This run uses the IHP SG13G2 PDK with a modified .lib file. The gates' delay, capacitance and power values were changed, so the results differ from those of the original IHP SG13G2. The other PDK files (.lef, .gds, wire RC) are unchanged.

[config.mk]
export PLATFORM = ihp-sg13g2
export DESIGN_NAME = regdest_tracker
export DESIGN_NICKNAME = d
export VERILOG_FILES = /design/src/rtl/regdest_pkg.sv /design/src/rtl/regdest_sel.sv /design/src/rtl/regdest_tracker.sv
export SDC_FILE = /design/constraint.sdc
export NUM_CORES = 1
export LEC_CHECK = 0
export BUFFER_PORTS_ARGS = -buffer_cell sg13g2_buf_2
export CAP_MARGIN = 20
export CORE_AREA = 17 17 80 83
export DETAILED_ROUTE_END_ITERATION = 10
export DIE_AREA = 0 0 97 100
export LIB_FILES = /design/modified/sg13g2_stdcell_typ_1p20V_25C.lib
export PLACE_DENSITY = 0.63
export RECOVER_POWER = 100
export SYNTH_ARGS = -nofsm -noshare
export SYNTH_HDL_FRONTEND = slang
export SYNTH_SLANG_ARGS = --single-unit
[constraint.sdc]
create_clock -name clk -period 2.5 [get_ports clk]
set_clock_uncertainty 0.1 [all_clocks]
set_input_delay 0.5 -clock clk [delete_from_list [all_inputs] [get_ports clk]]
set_output_delay 0.5 -clock clk [all_outputs]
set_load 0.01 [all_outputs]
[src/rtl/regdest_pkg.sv]
// Shared definitions for the destination-register tracker family.
//   - SEL_* : encoding of the destination select input
//   - state_t : tracker FSM states
package regdest_pkg;

  localparam logic [1:0] SEL_RT   = 2'd0;
  localparam logic [1:0] SEL_RD   = 2'd1;
  localparam logic [1:0] SEL_RS   = 2'd2;
  localparam logic [1:0] SEL_LINK = 2'd3;

  typedef enum logic [1:0] {
    IDLE = 2'd0,
    HELD = 2'd1,
    WB   = 2'd2
  } state_t;

endpackage

[src/rtl/regdest_sel.sv]
// Combinational 4:1 destination-address select.
//   sel       : 0 rt, 1 rd, 2 rs, 3 fixed link register
//   rt/rd/rs  : instruction register fields
//   addr      : selected destination address
module regdest_sel
  import regdest_pkg::*;
#(
  parameter int AW       = 4,
  parameter int LINK_REG = 7
) (
  input  logic [1:0]    sel,
  input  logic [AW-1:0] rt,
  input  logic [AW-1:0] rd,
  input  logic [AW-1:0] rs,
  output logic [AW-1:0] addr
);

  localparam logic [AW-1:0] LINK = AW'(LINK_REG);

  always_comb begin
    addr = LINK;
    case (sel)
      SEL_RT:  addr = rt;
      SEL_RD:  addr = rd;
      SEL_RS:  addr = rs;
      default: addr = LINK;
    endcase
  end

endmodule

[src/rtl/regdest_tracker.sv]
// Registered destination-register tracker for the multicycle datapath.
// Latches the selected destination at decode, holds it through EX/MEM,
// and fires a one-cycle register-file write strobe at writeback.
//   clk, rst_n        : clock, async active-low reset
//   sel, rt, rd, rs   : destination select and instruction fields
//   cap_en/wb_en/flush: capture / writeback / cancel controls
//   chk_a, chk_b      : source addresses checked for RAW hazard
//   wa, reg_we        : register-file write port
//   pending, busy     : held-destination flag and one-hot scoreboard
//   hazard            : a source matches the busy destination
//   err               : sticky protocol error
module regdest_tracker
  import regdest_pkg::*;
#(
  parameter int AW           = 4,
  parameter int LINK_REG     = 7,
  parameter int ZERO_PROTECT = 0
) (
  input  logic                 clk,
  input  logic                 rst_n,
  input  logic [1:0]           sel,
  input  logic [AW-1:0]        rt,
  input  logic [AW-1:0]        rd,
  input  logic [AW-1:0]        rs,
  input  logic                 cap_en,
  input  logic                 wb_en,
  input  logic                 flush,
  input  logic [AW-1:0]        chk_a,
  input  logic [AW-1:0]        chk_b,
  output logic [AW-1:0]        wa,
  output logic                 reg_we,
  output logic                 pending,
  output logic [(2**AW)-1:0]   busy,
  output logic                 hazard,
  output logic                 err
);

  localparam int NREG = 2**AW;

  state_t        r_state, w_nxt;
  logic [AW-1:0] r_wa, w_sel_addr;
  logic          r_err, w_cap, w_err_set, w_zero_blk;

  regdest_sel #(.AW(AW), .LINK_REG(LINK_REG)) u_sel (
    .sel (sel),
    .rt  (rt),
    .rd  (rd),
    .rs  (rs),
    .addr(w_sel_addr)
  );

  always_ff @(posedge clk or negedge rst_n) begin
    if (!rst_n) r_state <= IDLE;
    else        r_state <= w_nxt;
  end

  always_comb begin
    w_nxt     = r_state;
    w_cap     = 1'b0;
    w_err_set = 1'b0;
    case (r_state)
      IDLE: begin
        if (wb_en) w_err_set = 1'b1;
        if (cap_en) begin
          w_cap = 1'b1;
          w_nxt = HELD;
        end
      end
      HELD: begin
        // writeback wins over flush; a new capture here is a protocol error
        if (wb_en)       w_nxt = WB;
        else if (flush)  w_nxt = IDLE;
        else if (cap_en) w_err_set = 1'b1;
      end
      WB: begin
        // back-to-back: next instruction's destination captured without a bubble
        if (cap_en) begin
          w_cap = 1'b1;
          w_nxt = HELD;
        end else begin
          w_nxt = IDLE;
        end
      end
      default: w_nxt = IDLE;
    endcase
  end

  always_ff @(posedge clk or negedge rst_n) begin
    if (!rst_n) begin
      r_wa  <= '0;
      r_err <= 1'b0;
    end else begin
      if (w_cap)     r_wa  <= w_sel_addr;
      if (w_err_set) r_err <= 1'b1;
    end
  end

  // register 0 is hard-wired when protected: never busy, never written
  assign w_zero_blk = (ZERO_PROTECT != 0) && (r_wa == '0);

  // decoded from registered state so reset truncates the strobe immediately
  assign pending = (r_state != IDLE);
  assign reg_we  = (r_state == WB) && !w_zero_blk;
  assign busy    = (pending && !w_zero_blk) ? (NREG'(1) << r_wa) : '0;
  assign hazard  = busy[chk_a] | busy[chk_b];
  assign wa      = r_wa;
  assign err     = r_err;

endmodule

[ihp-sg13g2_excerpts/config.mk]
# Excerpt of ihp-sg13g2/config.mk
# A value set with ?= is a default, which the design's own settings replace.
export DONT_USE_CELLS += \
sg13g2_lgcp_1 \
sg13g2_sighold \
sg13g2_slgcp_1 \
sg13g2_dfrbp_2
export IO_PLACER_V ?= Metal2
export IO_PLACER_H ?= Metal3
export MIN_ROUTING_LAYER    ?= Metal2
export MAX_ROUTING_LAYER    ?= Metal5
[ihp-sg13g2_excerpts/tech.lef]
# Excerpt of ihp-sg13g2/lef/sg13g2_tech.lef
LAYER Metal1
  TYPE ROUTING ;
  DIRECTION HORIZONTAL ;
  PITCH 0.42 ;
  WIDTH 0.16 ;
END Metal1
LAYER Metal2
  TYPE ROUTING ;
  DIRECTION VERTICAL ;
  PITCH 0.48 ;
  WIDTH 0.20 ;
END Metal2
LAYER Metal3
  TYPE ROUTING ;
  DIRECTION HORIZONTAL ;
  PITCH 0.42 ;
  WIDTH 0.20 ;
END Metal3
LAYER Metal4
  TYPE ROUTING ;
  DIRECTION VERTICAL ;
  PITCH 0.48 ;
  WIDTH 0.20 ;
END Metal4
LAYER Metal5
  TYPE ROUTING ;
  DIRECTION HORIZONTAL ;
  PITCH 0.42 ;
  WIDTH 0.20 ;
END Metal5
# Excerpt of ihp-sg13g2/lef/sg13g2_stdcell.lef
SITE CoreSite
  CLASS CORE ;
  SIZE 0.48 BY 3.78 ;
END CoreSite
[ihp-sg13g2_excerpts/setRC.tcl]
# Excerpt of ihp-sg13g2/setRC.tcl
# Resistance in kohm and capacitance in pF, per um of wire. Final timing uses extracted values instead.
set_layer_rc -layer Metal2 -resistance 2.53519E-03 -capacitance 1.69121E-04
set_layer_rc -layer Metal3 -resistance 1.54329E-03 -capacitance 1.82832E-04
set_layer_rc -layer Metal4 -resistance 6.31424E-04 -capacitance 1.66454E-04
set_layer_rc -layer Metal5 -resistance 6.84051E-04 -capacitance 8.57431E-05
set_wire_rc -signal -resistance 2.07259E-03 -capacitance 1.73072E-04
set_wire_rc -clock -resistance 2.48603E-03 -capacitance 1.44812E-04
[ihp-sg13g2_excerpts/modified/cells.lib]
/* modified .lib: these are not the original PDK's values */
/* Excerpt of the modified library that the flow read. Cells: for some kinds of gate, the type with
   the most total area after synthesis (run 1). Some cells of the worst setup path after layout (run
   1) are included. Some of that path's arcs have their delay table, with only the index points near
   the path's slews and loads. Further tables are examples, with their first few index points only.
   Other cells, attributes and tables are omitted. */
/* /design/modified/sg13g2_stdcell_typ_1p20V_25C.lib (modified) */
library (sg13g2_stdcell_typ_1p20V_25C) {
  delay_model : table_lookup;
  capacitive_load_unit (1,pf);
  leakage_power_unit : "1pW";
  time_unit : "1ns";
  voltage_unit : "1V";
  nom_voltage : 1.2;
  power_lut_template (POWER_7x7ds1) {
    variable_1 : input_transition_time;
    variable_2 : total_output_net_capacitance;
  }
  lu_table_template (TIMING_DELAY_7x7ds1) {
    variable_1 : input_net_transition;
    variable_2 : total_output_net_capacitance;
  }
  power_lut_template (passive_POWER_7x1ds1) {
    variable_1 : input_transition_time;
  }
  cell (sg13g2_a21oi_1) {
    area : 9.072;
    cell_leakage_power : 75.5548;
    pin (Y) {
      direction : "output";
      function : "!((A1*A2)+B1)";
      timing () {
        related_pin : "A1";
        timing_sense : negative_unate;
        timing_type : combinational;
        cell_rise (TIMING_DELAY_7x7ds1) {
          index_1 ("0.0186, 0.0966, 0.174");
          index_2 ("0.001, 0.0234");
          values ( \
            "0.0562922, 0.214444", \
            "0.0871774, 0.253394", \
            "0.104084, 0.286142" \
          );
        }
      }
    }
    pin (A1) {
      direction : "input";
      capacitance : 0.00319476;
    }
    pin (A2) {
      direction : "input";
      capacitance : 0.00323246;
    }
    pin (B1) {
      direction : "input";
      capacitance : 0.00305099;
    }
  }
  cell (sg13g2_and2_1) {
    area : 9.072;
    cell_leakage_power : 136.234;
    pin (X) {
      direction : "output";
      function : "(A*B)";
      timing () {
        related_pin : "A";
        timing_sense : positive_unate;
        timing_type : combinational;
        cell_rise (TIMING_DELAY_7x7ds1) {
          index_1 ("0.0186, 0.0966");
          index_2 ("0.001, 0.0234, 0.039");
          values ( \
            "0.104087, 0.212079, 0.280692", \
            "0.154625, 0.264145, 0.332639" \
          );
        }
      }
    }
    pin (A) {
      direction : "input";
      capacitance : 0.00381384;
    }
    pin (B) {
      direction : "input";
      capacitance : 0.00380418;
    }
  }
  cell (sg13g2_buf_1) {
    area : 7.2576;
    pin (X) {
      direction : "output";
      function : "A";
      timing () {
        related_pin : "A";
        timing_sense : positive_unate;
        timing_type : combinational;
        cell_rise (TIMING_DELAY_7x7ds1) {
          index_1 ("0.0186, 0.0966, 0.174, 0.3294");
          index_2 ("0.001, 0.0234, 0.039");
          values ( \
            "0.0750484, 0.174126, 0.239925", \
            "0.125291, 0.225334, 0.291241", \
            "0.15672, 0.257876, 0.323658", \
            "0.200691, 0.306083, 0.371741" \
          );
        }
        cell_fall (TIMING_DELAY_7x7ds1) {
          index_1 ("0.0966, 0.174");
          index_2 ("0.0234, 0.039");
          values ( \
            "0.214625, 0.267398", \
            "0.246831, 0.299768" \
          );
        }
      }
    }
    pin (A) {
      direction : "input";
      capacitance : 0.00282924;
    }
  }
  cell (sg13g2_buf_16) {
    area : 45.36;
    cell_leakage_power : 1551.64;
    pin (X) {
      direction : "output";
      function : "A";
    }
    pin (A) {
      direction : "input";
      capacitance : 0.0213124;
    }
  }
  cell (sg13g2_dfrbpq_1) {
    area : 48.9888;
    cell_leakage_power : 326.73;
    pin (Q) {
      direction : "output";
      function : "IQ";
      timing () {
        related_pin : "CLK";
        timing_sense : non_unate;
        timing_type : rising_edge;
        cell_fall (TIMING_DELAY_7x7ds1) {
          index_1 ("0.0186, 0.0966");
          index_2 ("0.0234, 0.039");
          values ( \
            "0.202844, 0.236419", \
            "0.239447, 0.273155" \
          );
        }
      }
    }
    pin (CLK) {
      direction : "input";
      capacitance : 0.0034344;
      internal_power () {
        rise_power (passive_POWER_7x1ds1) {
          index_1 ("0.0186, 0.0966, 0.174");
          values ( \
            "0.0111573, 0.0107671, 0.0107938" \
          );
        }
      }
    }
    pin (D) {
      direction : "input";
      capacitance : 0.00176033;
    }
    pin (RESET_B) {
      direction : "input";
      capacitance : 0.00630746;
    }
    ff (IQ,IQN) {
      clear : "RESET_B'";
      clocked_on : "CLK";
      next_state : "D";
    }
  }
  cell (sg13g2_inv_1) {
    area : 5.4432;
    cell_leakage_power : 44.1022;
    pin (Y) {
      direction : "output";
      function : "!(A)";
      timing () {
        related_pin : "A";
        timing_sense : negative_unate;
        timing_type : combinational;
        cell_fall (TIMING_DELAY_7x7ds1) {
          index_1 ("0.0186, 0.0966, 0.174");
          index_2 ("0.001, 0.0234");
          values ( \
            "0.0306211, 0.111108", \
            "0.0611137, 0.181489", \
            "0.0776265, 0.233918" \
          );
        }
      }
    }
    pin (A) {
      direction : "input";
      capacitance : 0.00384238;
    }
  }
  cell (sg13g2_mux2_1) {
    area : 18.144;
    cell_leakage_power : 283.29;
    pin (X) {
      direction : "output";
      function : "(!S*A0)+(S*A1)";
      timing () {
        related_pin : "A0";
        timing_sense : positive_unate;
        timing_type : combinational;
        cell_rise (TIMING_DELAY_7x7ds1) {
          index_1 ("0.0186, 0.0966, 0.174");
          index_2 ("0.001, 0.0234, 0.039");
          values ( \
            "0.0660981, 0.125182, 0.16232", \
            "0.0958103, 0.155173, 0.192392", \
            "0.116029, 0.176139, 0.213477" \
          );
        }
      }
    }
    pin (A0) {
      direction : "input";
      capacitance : 0.00408741;
    }
    pin (A1) {
      direction : "input";
      capacitance : 0.00424038;
    }
    pin (S) {
      direction : "input";
      capacitance : 0.00742396;
    }
  }
  cell (sg13g2_nand3b_1) {
    area : 12.7008;
    cell_leakage_power : 113;
    pin (Y) {
      direction : "output";
      function : "!(!A_N*B*C)";
      timing () {
        related_pin : "A_N";
        timing_sense : positive_unate;
        timing_type : combinational;
        cell_rise (TIMING_DELAY_7x7ds1) {
          index_1 ("0.0186, 0.0966, 0.174");
          index_2 ("0.001, 0.0234");
          values ( \
            "0.0505153, 0.10994", \
            "0.0812792, 0.141286", \
            "0.100816, 0.16123" \
          );
        }
      }
    }
    pin (A_N) {
      direction : "input";
      capacitance : 0.00326716;
    }
    pin (B) {
      direction : "input";
      capacitance : 0.00437044;
    }
    pin (C) {
      direction : "input";
      capacitance : 0.00439506;
    }
  }
  cell (sg13g2_nor2_1) {
    area : 7.2576;
    cell_leakage_power : 58.0465;
    pin (Y) {
      direction : "output";
      function : "!(A+B)";
      internal_power () {
        related_pin : "B";
        rise_power (POWER_7x7ds1) {
          index_1 ("0.0186, 0.0966, 0.174");
          index_2 ("0.001, 0.0234");
          values ( \
            "0.00266232, 0.00316028", \
            "0.00256289, 0.00285839", \
            "0.00274655, 0.00283202" \
          );
        }
      }
    }
    pin (A) {
      direction : "input";
      capacitance : 0.00453061;
    }
    pin (B) {
      direction : "input";
      capacitance : 0.0043494;
    }
  }
  cell (sg13g2_nor3_1) {
    area : 9.072;
    pin (Y) {
      direction : "output";
      function : "!(A+B+C)";
      timing () {
        related_pin : "B";
        timing_sense : negative_unate;
        timing_type : combinational;
        cell_rise (TIMING_DELAY_7x7ds1) {
          index_1 ("0.0966, 0.174, 0.3294");
          index_2 ("0.001, 0.0234");
          values ( \
            "0.103237, 0.319817", \
            "0.120293, 0.347892", \
            "0.142782, 0.401492" \
          );
        }
      }
      timing () {
        related_pin : "C";
        timing_sense : negative_unate;
        timing_type : combinational;
        cell_rise (TIMING_DELAY_7x7ds1) {
          index_1 ("0.0966, 0.174");
          index_2 ("0.001, 0.0234, 0.039");
          values ( \
            "0.085523, 0.305292, 0.452043", \
            "0.103146, 0.337742, 0.484158" \
          );
        }
      }
    }
    pin (A) {
      direction : "input";
      capacitance : 0.00448636;
    }
    pin (B) {
      direction : "input";
      capacitance : 0.00450317;
    }
    pin (C) {
      direction : "input";
      capacitance : 0.00431915;
    }
  }
  cell (sg13g2_o21ai_1) {
    area : 9.072;
    cell_leakage_power : 87.3816;
    pin (Y) {
      direction : "output";
      function : "!((A1+A2)*B1)";
      timing () {
        related_pin : "A1";
        timing_sense : negative_unate;
        timing_type : combinational;
        cell_rise (TIMING_DELAY_7x7ds1) {
          index_1 ("0.0186, 0.0966, 0.174");
          index_2 ("0.001, 0.0234");
          values ( \
            "0.0675099, 0.225863", \
            "0.0963018, 0.258592", \
            "0.115023, 0.286603" \
          );
        }
      }
      internal_power () {
        related_pin : "B1";
        rise_power (POWER_7x7ds1) {
          index_1 ("0.0186, 0.0966, 0.174");
          index_2 ("0.001, 0.0234");
          values ( \
            "0.00226124, 0.00294696", \
            "0.00205646, 0.00263182", \
            "0.00225444, 0.00243867" \
          );
        }
      }
    }
    pin (A1) {
      direction : "input";
      capacitance : 0.00468645;
    }
    pin (A2) {
      direction : "input";
      capacitance : 0.00464343;
    }
    pin (B1) {
      direction : "input";
      capacitance : 0.00446139;
    }
  }
  cell (sg13g2_or2_1) {
    area : 9.072;
    cell_leakage_power : 114.895;
    pin (X) {
      direction : "output";
      function : "(A+B)";
      timing () {
        related_pin : "A";
        timing_sense : positive_unate;
        timing_type : combinational;
        cell_rise (TIMING_DELAY_7x7ds1) {
          index_1 ("0.0186, 0.0966, 0.174");
          index_2 ("0.001, 0.0234, 0.039");
          values ( \
            "0.0620034, 0.134575, 0.182351", \
            "0.102883, 0.176031, 0.223865", \
            "0.129247, 0.20335, 0.25114" \
          );
        }
      }
    }
    pin (A) {
      direction : "input";
      capacitance : 0.00357969;
    }
    pin (B) {
      direction : "input";
      capacitance : 0.00333082;
    }
  }
  cell (sg13g2_xor2_1) {
    area : 14.5152;
    cell_leakage_power : 110.89;
    pin (X) {
      direction : "output";
      function : "(A^B)";
      timing () {
        related_pin : "A";
        timing_sense : non_unate;
        timing_type : combinational;
        cell_rise (TIMING_DELAY_7x7ds1) {
          index_1 ("0.0186, 0.0966, 0.174");
          index_2 ("0.001, 0.0234, 0.039");
          values ( \
            "0.0704714, 0.2288, 0.33724", \
            "0.104808, 0.26852, 0.377312", \
            "0.12582, 0.301956, 0.411659" \
          );
        }
      }
    }
    pin (A) {
      direction : "input";
      capacitance : 0.00700923;
    }
    pin (B) {
      direction : "input";
      capacitance : 0.00626544;
    }
  }
}
(results with the modified .lib)
# ---- Cells and area after synthesis (run 1), for the excerpt's cell types
# cell_type n total_area_um2
set synth_cell_usage {}
lappend synth_cell_usage {dfrbpq_1 7 342.9}
lappend synth_cell_usage {nor2_1 13 94.3}
lappend synth_cell_usage {nor3_1 10 90.7}
lappend synth_cell_usage {o21ai_1 10 90.7}
lappend synth_cell_usage {xor2_1 6 87.1}
lappend synth_cell_usage {a21oi_1 6 54.4}
lappend synth_cell_usage {mux2_1 3 54.4}
lappend synth_cell_usage {buf_16 1 45.4}
lappend synth_cell_usage {inv_1 5 27.2}
lappend synth_cell_usage {nand3b_1 2 25.4}
lappend synth_cell_usage {and2_1 2 18.1}
lappend synth_cell_usage {or2_1 1 9.1}
lappend synth_cell_usage {{other types (10)} 19 208.7}
lappend synth_cell_usage {total 85 1148.5}

# ---- Cell delays on the worst setup path of the routed design (run 1)
# Extracted parasitics: loads include the wires, and delays are computed at the effective capacitance, not at the whole load.
dict set report layout_path_start {
  kind {reg2out}
  launch_clock_arrival_ns 0.2401
}
# cell_type pins edge_in_out input_wire_delay_ns in_slew_ns fanout load_pF cell_delay_ns
set layout_arcs {}
lappend layout_arcs {dfrbpq_1 CLK->Q rise->fall 0.0000 0.0720 7 0.0354 0.2536}
lappend layout_arcs {buf_1 A->X fall->fall 0.0002 0.1104 7 0.0372 0.2669}
lappend layout_arcs {nor3_1 B->Y fall->rise 0.0002 0.1823 1 0.0048 0.1605}
lappend layout_arcs {inv_1 A->Y rise->fall 0.0000 0.1214 4 0.0203 0.1800}
lappend layout_arcs {nor3_1 C->Y fall->rise 0.0001 0.1436 1 0.0046 0.1328}
lappend layout_arcs {buf_1 A->X rise->rise 0.0000 0.1214 1 0.0140 0.1933}
dict set report layout_path_end {
  arrival_time_ns 1.4280
  required_time_ns 1.9000
  setup_slack_ns 0.4720
}

(results with the modified .lib)
==> summary.md, run 1 <==
| Metric | Value |
|---|---|
| Main combinational cell family by area after synthesis | simple AND/OR/NAND/NOR gates |
| Initial detailed-routing violation count | 25 |
| Slowest cell on crit path | buf_1 |
| Syn Nets | 112 |
| DRC viols | 0 |
| Skew-Pair Late Insertion Delay | around 0.24 ns |
| Post-Syn Instances | 85 |
| Mux share of post-synthesis cell area | 6.48% |
| Vias per Instance | between 4 and 5 |
| GPL Wtd Cong | between 0.5 and 0.6 |
| Worst setup SP type | flop |
| Critical Path RT | around 1.9 ns |
| CP Max Fanout | 7 |
| Most frequent cells in the layout | buf_1 (29), buf_2 (28), nor2_1 (13), nor3_1 (10), o21ai_1 (10) |
| Remaining Overflow, GRT | 0 |
| Reg-to-reg startpoint | r_state[0] |
| Sink Count | 7 |
| Simple-gate area share of the yosys netlist | 31.1% |
| Routed wire per std cell | around 22 um |
| Total routing usage reported by global routing | about 4.4% |
| RR Endpoint | err |
| XOR/XNOR Fraction of Synth Area | between 7 and 8% |
| Yosys top cell area share | roughly 30% |
| Post-synthesis compound-gate area fraction | 12.6% |
| Antenna viol nets, final | 0 |
| PwrDens | approximately 250 mW/mm^2 |
| Hold Fails Final Rpt | 0 |
| First-pass GRT wire length | 4720 um |
| Initial Utilization | 30.4% |
| Floorplan die height | around 100 um |
| FP Rows | 16 |
| YS warnings | 1 |
| Final net count | 166 |
| Fin crit share | approximately four fifths |
| Worst reg2reg setup slack | between 1.5 and 2 ns |
| Syn_area_per_cell | between 10 and 15 um^2 |
| Synth cell types | 22 |
| Vias in the first global route | 730 |
| PortBufs | 50 |
| Detailed Place HPWL | ~2700 um |
| Vias | approximately 680 |
| Die width | 97 um |
| CP Capture Type | primary output |
| Synth Cell Area | roughly 0.0011 mm^2 |
| Maximum capacitance violations | 0 |
| Slew Limit Fails | 0 |
| Cts repair resizes | 0 |
| Max Buffers Root-to-Sink | 2 |
| IO Count | just over 50 |
| Status | completed |
| Rel. slew slack | roughly 87% |
| Worst Hold Launch | err |
| Tap cell count | 0 |
| Finish-stage setup viols | 0 |
| Initial antenna violation count | 0 |
| Core Region | between 0.003 and 0.004 mm^2 |
| Drt total wl | roughly 3100 um |
| Share of cells above drive strength 1 | about a fifth |
| Crit path DAT | 1.43 ns |
| WS Path Type | reg2out |
| Synthesis-stage register bit count | 7 |
| DR pass1 iterations | 2 |
| Area Overhead vs Synth | 31.4% |
| Seq/Total Area, Yosys | approximately 30% |
| Overall power | roughly 380 uW |
| Setup repair bufs after CTS | 0 |
| Slowest cell delay on critical path | 0.27 ns |
| Max-fanout violation count | 0 |
| P_leak | between 0.1 and 0.15 uW |
| Crit-path cells | buf_1 > nor3_1 > inv_1 > nor3_1 > buf_1 |
| Most common cell after layout, fill and taps aside | buf_1 |
| R2R depth | 4 |
| TritonCTS clock tree | done |
| Slew at the pin closest to its max-slew limit | 0.336 ns |
| H-tree depth | 1 |
| HP Class | reg2reg |
| Antenna diode count | 0 |
| Post-CTS Hold Fix Bufs | 0 |
| Hold Path Sink | err |
| Root Buffer | buf_2 |
| RSZ-0062 raised after global routing | false |
| Setup Total Neg Slack | 0 ns |
| Clock transition at path regs | ~0.07 ns |
| Synth top area cells | dfrbpq_1 (30%), nor2_1 (8.2%), nor3_1 (7.9%), o21ai_1 (7.9%), xor2_1 (7.6%) |
| Fmax | 493 MHz |
| Area of the die | 0.00970 mm^2 |
| CTS buffer count | 3 |
| Cell taking the most area after synthesis | dfrbpq_1 |
| Hold depth | 2 |
| VDD IR max | about 1500 uV |
| Minimum period implied by the final worst setup slack | just over 2 ns |
| Largest net degree at the start of global routing | 9 |
-- power by group --
group / switching (uW) / internal [uW]
Clock: 27.2 / 20.9
Combinational: 80.4 / 57.6
Sequential: 20.3 / 169
Total: 128 / 248
-- registers in the layout, summed over array words and instances, names as in the netlist --
register and cells:
wa 4, r_state 2, err 1
-- kinds of logic after synthesis --
group,Yosys count
AND/OR/NAND/NOR,41
AO/OA/AOI/OAI,16
buffers and inverters,11
flip-flops,7
XOR/XNOR,6
multiplexers,4
-- metrics by stage --
step                      std cells  hold slack [ns]  cell area (um^2)  worst slack, ns  utilization (%)
after global routing            138            0.250              1510            0.354             40.0
after detailed placement        134            0.205              1520            0.684             40.4
after global placement          134            0.206              1520            0.719             40.4
after CTS                       138            0.226              1560            0.470             41.3
after floorplan                  85            0.199              1150            0.961                -
final                           138            0.221              1510            0.472             40.0
-- Yosys cell counts --
library cell	instances
nor2b_1	5
nor4_1	3
inv_1	5
or2_1	1
mux2_2	1
dfrbpq_1	7
a21oi_1	6
nand2_1	2
buf_2	1
nor3_1	10
nor2_1	13
nand3b_1	2
buf_8	1
buf_4	2
o21ai_1	10
xor2_1	6
and2_1	2
mux2_1	3
nand3_1	1
inv_2	1
nand2b_1	2
buf_16	1
-- per-layer routing --
layer | up-vias | wire length (um) | GRT usage (%)
Metal1 | 395 | - | -
Metal2 | 282 | 1850 | 12.8
Metal3 | 2 | 1210 | 5.92
Metal4 | 0 | 3 | 0
Metal5 | - | 0 | 0
-- critical path, delay by kind of cell, from the launching register on --
| kind | cells | cell delay (ns) |
|---|---|---|
| AND/OR/NAND/NOR | 2 | 0.29 |
| flip-flops | 1 | 0.25 |
| buffers and inverters | 3 | 0.64 |
-- area by class of cell --
type	instances	area [um^2]
flip-flops and latches	7	343
multi-input cells	67	664
clock buffers	3	27.2
clock inverters	1	5.44
fillers	285	2260
repair buffers	54	437
inverters	6	32.7
-- how the worst max path moves through the flow --
| stage | cells past startpoint | slack, ns | start | end |
|---|---|---|---|---|
| floorplan | 4 | 0.96 | chk_a[2] | hazard |
| global placement | 6 | 0.72 | chk_b[0] | hazard |
| detailed placement | 6 | 0.68 | chk_a[2] | hazard |
| CTS | 5 | 0.47 | wa[3] | busy[0] |
| global route | 5 | 0.35 | wa[3] | busy[0] |
| finish | 5 | 0.47 | wa[3] | busy[0] |
(Power assumes the default switching activity.)
==> run 2, diff against run 1 <==
--- a/config.mk
+++ b/config.mk
@@ -5,13 +5,14 @@
 export SDC_FILE = /design/constraint.sdc
 export NUM_CORES = 1
 export LEC_CHECK = 0
+export ABC_AREA = 1
 export BUFFER_PORTS_ARGS = -buffer_cell sg13g2_buf_2
 export CAP_MARGIN = 20
 export CORE_AREA = 17 17 80 83
 export DETAILED_ROUTE_END_ITERATION = 10
 export DIE_AREA = 0 0 97 100
 export LIB_FILES = /design/modified/sg13g2_stdcell_typ_1p20V_25C.lib
-export PLACE_DENSITY = 0.63
+export PLACE_DENSITY = 0.78
 export RECOVER_POWER = 100
 export SYNTH_ARGS = -nofsm -noshare
 export SYNTH_HDL_FRONTEND = slang
==> constraint.sdc (replaced) <==
create_clock -name clk -period 1.81 [get_ports clk]
set_clock_uncertainty 0.1 [all_clocks]
set_input_delay 0.362 -clock clk [delete_from_list [all_inputs] [get_ports clk]]
set_output_delay 0.362 -clock clk [all_outputs]
set_load 0.01 [all_outputs]
(results with the modified .lib)
==> summary.md, run 2 <==
| Metric | Value |
|---|---|
| Status | finished, violations left |
| Failing checks | negative setup slack |
| Initial antenna violation count | 0 (unchanged) |
| Synth cell types | 20 (-9.1%) |
| R2R depth | 6 (+2) |
| Critical Path RT | 1.35 ns (-0.55 ns) |
| Crit path DAT | 1.46 ns (+0.03 ns) |
| Remaining Overflow, GRT | 0 (unchanged) |
| HP Class | in2reg |
| Drt total wl | 4910 um (+60%) |
| Setup WS post-layout | -0.108 ns (-0.580 ns) |
| Final Util | 62.9% (+23 points) |
| Psw | 246 uW (+93%) |
| Internal power | 371 uW (+50%) |
| CP Capture Type | primary output |
| Tap cell count | 0 (unchanged) |
| VDD IR max | 4760 uV (+210%) |
| IO Count | 51 (unchanged) |
| Syn_area_per_cell | 9.52 um^2 (-30%) |
| Vias in the first global route | 1256 (+72%) |
| Slowest cell delay on critical path | 0.22 ns (-0.05 ns) |
| Detailed Place HPWL | 3590 um (+34%) |
| Seq/Total Area, Yosys | 21.6% (-8.3 points) |
| Overall power | 617 uW (+64%) |
| Synth top area cells | nand2_1 (29%), dfrbpq_1 (22%), nand3_1 (17%), inv_1 (9.9%), nor3_1 (3.4%) |
| Clock Power Share | 11.6% (-1.2 points) |
| Minimum period implied by the final worst setup slack | between 1.5 and 2 ns |
| Synth Cell Area | 0.00159 mm^2 (+38%) |
| Hold Fails Final Rpt | 0 (unchanged) |
| H-tree depth | 1 (unchanged) |
| Root Buffer | buf_2 |
| Initial detailed-routing violation count | 161 (+540%) |
| Hold Path Sink | wa[0] |
| Total routing usage reported by global routing | 7.47% (+3.0 points) |
| Most common cell in the netlist | nand2_1 |
| Most frequent CP cell | nand2_1 |
| Vias per Instance | 5.39 (+9.6%) |
| TritonCTS clock tree | done |
| YS warnings | 1 (unchanged) |
| Post-CTS Hold Fix Bufs | 0 (unchanged) |
| Worst reg2reg setup slack | 0.43 ns (-1.08 ns) |
| FP Rows | 16 (unchanged) |
| Switching share of power | 39.9% (+5.9 points) |
| P_leak | 0.0801 uW (-24%) |
| Area Overhead vs Synth | 49.3% |
| Slew at the pin closest to its max-slew limit | 0.332 ns (-0.00380 ns) |
| Most frequent cells in the layout | buf_2 (52), nand2_1 (42), nand3_1 (29), inv_1 (28), nand2_2 (21) |
| Core Region | 0.00377 mm^2 (unchanged) |
| Worst Hold Launch | rt[0] |
| Comb power frac | 46.9% (+10 points) |
| Cell class contributing the biggest share of worst-path delay | simple AND/OR/NAND/NOR gates |
| Die width | 97 um (unchanged) |
| Slowest cell on crit path | dfrbpq_2 |
| CP Max Fanout | 8 (+1) |
| Hold depth | 3 (+1) |
| Share of cells above drive strength 1 | 42.0% (+21 points) |
| Sequential cell fraction of total power | 41.5% (-8.9 points) |
| Skew-Pair Late Insertion Delay | 0.25 ns (about the same) |
| Post-Syn Instances | 167 (+96%) |
| PortBufs | 50 (unchanged) |
| Top cells by count, synth | nand2_1 (63), inv_1 (29), nand3_1 (29) |
| Largest net degree at the start of global routing | 9 (unchanged) |
| Area of the die | 0.00970 mm^2 (unchanged) |
| Max Buffers Root-to-Sink | 2 (unchanged) |
| Fin crit share | 106% |
| Crit-path cells | inv_4 > nor2b_2 > buf_8 > nand2_2 > nand2_1 > nand3_1 > nand3_1 > nand2_1 > mux2_1 > nand2_1 > buf_2 |
| Floorplan die height | 100 um (unchanged) |
| DR pass1 iterations | 4 (+2) |
| Final net count | 266 (+60%) |
| PwrDens | 260 mW/mm^2 (+4.5%) |
| WP buf/inv | 3 (unchanged) |
| Yosys top cell area share | 28.8% (-1.1 points) |
| Routed wire per std cell | 20.6 um (-7.1%) |
| Syn Nets | 194 (+73%) |
| Reg-to-reg startpoint | r_state[0] |
| Fmax | ~520 MHz |
| Sink Count | 7 (unchanged) |
| Dominant synthesized flop cell | dfrbpq_1 |
| RR Endpoint | wa[1] |
| Antenna diode count | 0 (unchanged) |
| Finish-stage setup viols | 1 (+1) |
| Clock transition at path regs | 0.08 ns (about the same) |
| Vias | 1283 (+89%) |
| Slew Limit Fails | 0 (unchanged) |
| Antenna viol nets, final | 0 (unchanged) |
| Max reg flops | 4 (unchanged) |
| Cell taking the most area after synthesis | nand2_1 |
| Max-fanout violation count | 0 (unchanged) |
| Maximum capacitance violations | 0 (unchanged) |
| Most common cell after layout, fill and taps aside | buf_2 |
| DRC viols | 0 (unchanged) |
| Initial Utilization | 42.1% (+12 points) |
| First-pass GRT wire length | 7830 um (+66%) |
| CTS buffer count | 3 (unchanged) |
| RSZ-0062 raised after global routing | true |
| GPL Wtd Cong | 0.562 (-2.4%) |
| Synthesis-stage register bit count | 7 (unchanged) |
| WS Path Type | reg2out |
| Worst setup SP type | flop |
| Rel. slew slack | 86.8% (+0.15 points) |
[run 2: cell count changes in the layout (fill, tap and decap cells not counted), moves of 7 or more]
| cell | previous run | this run |
|---|---|---|
| o21ai_1 | 10 | 3 |
| buf_1 | 29 | 17 |
| nand2_2 | 0 | 21 |
| nor2_1 | 13 | 1 |
| nand3_1 | 1 | 29 |
| inv_1 | 7 | 28 |
| buf_2 | 28 | 52 |
| nand2_1 | 2 | 42 |
| nor2_2 | 0 | 8 |
[run 2: metrics by stage]
step / cells / area [um^2] / hold WS [ns] / TNS [ns] / setup slack [ns]
after floorplan: 167 / 1590 / 0.201 / 0 / 0.257
after global placement: 219 / 2060 / 0.204 / 0 / 0.0623
after detailed placement: 219 / 2060 / 0.212 / 0 / 0.0541
after CTS: 235 / 2340 / 0.225 / -0.0696 / -0.0696
after global routing: 238 / 2370 / 0.229 / -0.324 / -0.239
final: 238 / 2370 / 0.234 / -0.108 / -0.108
[run 2: power by group through the flow]
| stage | registers, uW | logic [uW] | clock network [uW] |
|---|---|---|---|
| after floorplan | 253 | 134 | 0 |
| after global placement | 251 | 214 | 0 |
| final | 256 | 289 | 71.4 |
| after detailed placement | 251 | 216 | 0 |
| after CTS | 257 | 272 | 72.2 |
| after global routing | 258 | 315 | 78.1 |
[run 2: final cells by class]
class	count	area (um^2)
clock buffer	3	27.2
clock inverter	1	5.44
fill	217	1400
inverter	33	198
multi-input combinational	125	1150
sequential	7	354
timing repair buffer	69	639
[run 2: kinds of logic after synthesis]
| logic type | after synthesis | synth area share, % |
|---|---|---|
| and+or+nand+nor | 114 | 57.5 |
| buffers and inverters | 35 | 13.5 |
| AOI/OAI and AO/OA | 10 | 6.27 |
| muxes | 1 | 1.14 |
| DFF | 7 | 21.6 |
[run 2: worst reg2reg max path: cells and delay by family, from the launching register on]
kind	cells	stage delay, ns
buf+inv	2	0.31
flops	1	0.21
simple gates	2	0.42
compound gates	2	0.22
[run 2: metal layers]
layer | wire (um) | GRT usage (%) | up-vias
Metal3 | 2000 | 9.84 | 55
Metal5 | 0 | 0 | -
Metal1 | - | - | 669
Metal4 | 244 | 0.639 | 0
Metal2 | 2670 | 21.3 | 559
[run 2: worst max path at each step]
stage	slack [ns]	endpoint	cells past startpoint	startpoint
floorplan	0.26	hazard	8	chk_b[2]
global placement	0.06	hazard	9	chk_b[2]
detailed placement	0.05	hazard	9	chk_b[2]
CTS	-0.07	hazard	12	wa[3]
global route	-0.24	hazard	10	wa[0]
finish	-0.11	hazard	11	wa[3]
[run 2: timing repair]
item	4_1_cts	5_1_grt
resized for setup	36	4
setup buffers	12	4
setup endpoints to repair	1	4
cloned	0	0
pin swaps	8	4
==> run 3, diff against run 2 <==
--- a/config.mk
+++ b/config.mk
@@ -8,9 +8,9 @@
 export ABC_AREA = 1
 export BUFFER_PORTS_ARGS = -buffer_cell sg13g2_buf_2
 export CAP_MARGIN = 20
-export CORE_AREA = 17 17 80 83
+export CORE_AREA = 18 18 81 84
 export DETAILED_ROUTE_END_ITERATION = 10
-export DIE_AREA = 0 0 97 100
+export DIE_AREA = 0 0 99 102
 export LIB_FILES = /design/modified/sg13g2_stdcell_typ_1p20V_25C.lib
 export PLACE_DENSITY = 0.78
 export RECOVER_POWER = 100
(results with the modified .lib)
==> summary.md, run 3 (synthesized netlist as in run 2, its figures left out) <==
| Metric | Value |
|---|---|
| Status | finished, violations left |
| Failing checks | negative setup slack |
| Finish-stage setup viols | 1 (unchanged) |
| Slew at the pin closest to its max-slew limit | 0.341 ns (+0.00858 ns) |
| Worst reg2reg setup slack | 0.72 ns (+0.29 ns) |
| Most frequent cells in the layout | buf_2 (52), nand2_1 (45), inv_1 (29), nand3_1 (29), nand2_2 (18) |
| Final Util | 57.3% (-5.6 points) |
| Largest net degree at the start of global routing | 9 (unchanged) |
| Antenna diode count | 0 (unchanged) |
| FP Rows | 17 (+1) |
| DR pass1 iterations | 4 (unchanged) |
| Max Buffers Root-to-Sink | 2 (unchanged) |
| Worst setup SP type | flop |
| Total routing usage reported by global routing | 6.14% (-1.3 points) |
| CP Max Fanout | 7 (-1) |
| Inst Count DP | 218 (-0.46%) |
| Final non-filler cell total | 230 (-3.4%) |
| Routed wire per std cell | 18.8 um (-9.0%) |
| Drt total wl | 4320 um (-12%) |
| Skew-Pair Late Insertion Delay | 0.24 ns (about the same) |
| Slowest cell on crit path | dfrbpq_2 |
| R2R depth | 5 (-1) |
| Rel. slew slack | 86.4% (-0.34 points) |
| RR Endpoint | wa[1] |
| Sink Count | 7 (unchanged) |
| WS Path Type | reg2out |
| Maximum capacitance violations | 0 (unchanged) |
| Antenna viol nets, final | 0 (unchanged) |
| GPL Wtd Cong | 0.572 (+1.7%) |
| Final Cell Area | 0.00230 mm^2 (-3.2%) |
| Root Buffer | buf_2 |
| Floorplan die height | 102 um (+2.0%) |
| Sequential cell fraction of total power | 44.0% (+2.5 points) |
| H-tree depth | 1 (unchanged) |
| Minimum period implied by the final worst setup slack | 1.89 ns (-0.0276 ns) |
| P_leak | 0.0890 uW (+11%) |
| Vias | 1170 (-8.8%) |
| CP Capture Type | primary output |
| IO Count | 51 (unchanged) |
| Final net count | 258 (-3.0%) |
| Psw | 229 uW (-6.9%) |
| Switching share of power | 38.8% (-1.2 points) |
| Share of cells above drive strength 1 | 41.3% (-0.71 points) |
| Hold depth | 2 (-1) |
| Area of the die | 0.0101 mm^2 (+4.1%) |
| Core Region | 0.00401 mm^2 (+6.2%) |
| Initial Utilization | 39.6% (-2.5 points) |
| HP Class | reg2reg |
| DRC viols | 0 (unchanged) |
| Post-CTS Hold Fix Bufs | 0 (unchanged) |
| Internal power | 363 uW (-2.2%) |
| RSZ-0062 raised after global routing | true |
| Remaining Overflow, GRT | 0 (unchanged) |
| Crit-path cells | nand2b_1 > nor2_2 > nand2_2 > nand2_1 > nand3_1 > nand3_1 > nand2_1 > mux2_1 > nand2_1 > buf_2 |
| Critical Path RT | 1.35 ns (about the same) |
| Slew Limit Fails | 0 (unchanged) |
| Area Overhead vs Synth | 44.5% |
| Die width | 99 um (+2.1%) |
| Slowest cell delay on critical path | 0.25 ns (+0.03 ns) |
| Detailed Place HPWL | 3600 um (+0.38%) |
| TritonCTS clock tree | done |
| Fmax | 529 MHz (+1.5%) |
| Clock transition at path regs | 0.08 ns (about the same) |
| Crit path DAT | 1.43 ns (-0.03 ns) |
| Most common cell after layout, fill and taps aside | buf_2 |
| Max-fanout violation count | 0 (unchanged) |
| Setup Total Neg Slack | -0.0804 ns (+0.0276 ns) |
| Hold Path Sink | err |
| Vias per Instance | 5.09 (-5.6%) |
| DP Area | 0.00206 mm^2 (-0.26%) |
| CTS buffer count | 3 (unchanged) |
| Max reg flops | 4 (unchanged) |
| Setup WS post-layout | -0.0804 ns (+0.0276 ns) |
| Reg-to-reg startpoint | r_state[0] |
| Comb power frac | 44.7% (-2.2 points) |
| PwrDens | 258 mW/mm^2 (-0.90%) |
| Initial antenna violation count | 0 (unchanged) |
| Initial detailed-routing violation count | 78 (-52%) |
| Tap cell count | 0 (unchanged) |
| Clock Power Share | 11.4% (-0.2 points) |
| PortBufs | 50 (unchanged) |
| Hold Fails Final Rpt | 0 (unchanged) |
| VDD IR max | 5080 uV (+6.7%) |
| Worst Hold Launch | err |
| Vias in the first global route | 1156 (-8.0%) |
| First-pass GRT wire length | 6990 um (-11%) |
| Most frequent CP cell | nand2_1 |
| Fin crit share | 104% (-1.5 points) |
## run 3: cell types whose count changed in the layout (fill, tap and decap cells not counted)
cell      delta
inv_2        -1
inv_1        +1
nand2_2      -3
nand2_1      +3
buf_1        -8
nand2b_1     +1
nand2b_2     -1
## run 3: worst max-delay path by stage
stage | end | depth (start not counted) | start | slack (ns)
2_1_floorplan | hazard | 8 | chk_b[2] | 0.26
3_3_place_gp | hazard | 9 | chk_b[2] | 0.12
3_5_place_dp | hazard | 10 | r_state[1] | 0.12
4_1_cts | hazard | 11 | wa[3] | -0.06
5_1_grt | hazard | 11 | wa[3] | -0.19
6_report | hazard | 10 | wa[0] | -0.08
## run 3: worst max-delay path: cells and delay by family, from the launching register on
| family | cells | cell delay [ns] |
|---|---|---|
| AND/OR/NAND/NOR | 8 | 0.69 |
| flip-flops | 1 | 0.25 |
| buffers and inverters | 1 | 0.12 |
| multiplexers | 1 | 0.10 |
## run 3: repair_timing
item | 4_1_cts | 5_1_grt
pin swaps | 4 | 0
setup buffers | 8 | 1
setup endpoints to repair | 1 | 2
gates cloned | 0 | 0
gates resized for setup | 32 | 2
## run 3: metrics by stage
stage	hold slack (ns)	setup WS, ns	power, uW
3_3_place_gp	0.205	0.120	465
3_5_place_dp	0.210	0.116	466
2_1_floorplan	0.201	0.257	386
4_1_cts	0.235	-0.0583	589
6_report	0.232	-0.0804	592
5_1_grt	0.240	-0.186	626
## run 3: power groups by stage
stage	sequential (uW)	combinational, uW	clock, uW
2_1_floorplan	253	134	0
3_3_place_gp	251	214	0
3_5_place_dp	252	214	0
4_1_cts	257	263	68.8
5_1_grt	263	289	73.5
6_report	260	264	67.4
## run 3: layout make-up
cell class,instances,area (um^2)
fillers,263,1710
multi-input cells,125,1130
repair buffers,61,581
flip-flops and latches,7,354
inverters,33,196
clock buffers,3,27.2
clock inverters,1,5.44
## run 3: routing by layer
metal	GRT usage, %	wire length [um]	up-vias
Metal4	0	61	0
Metal5	0	0	-
Metal2	16.6	2350	502
Metal3	8.77	1910	14
Metal1	-	-	654
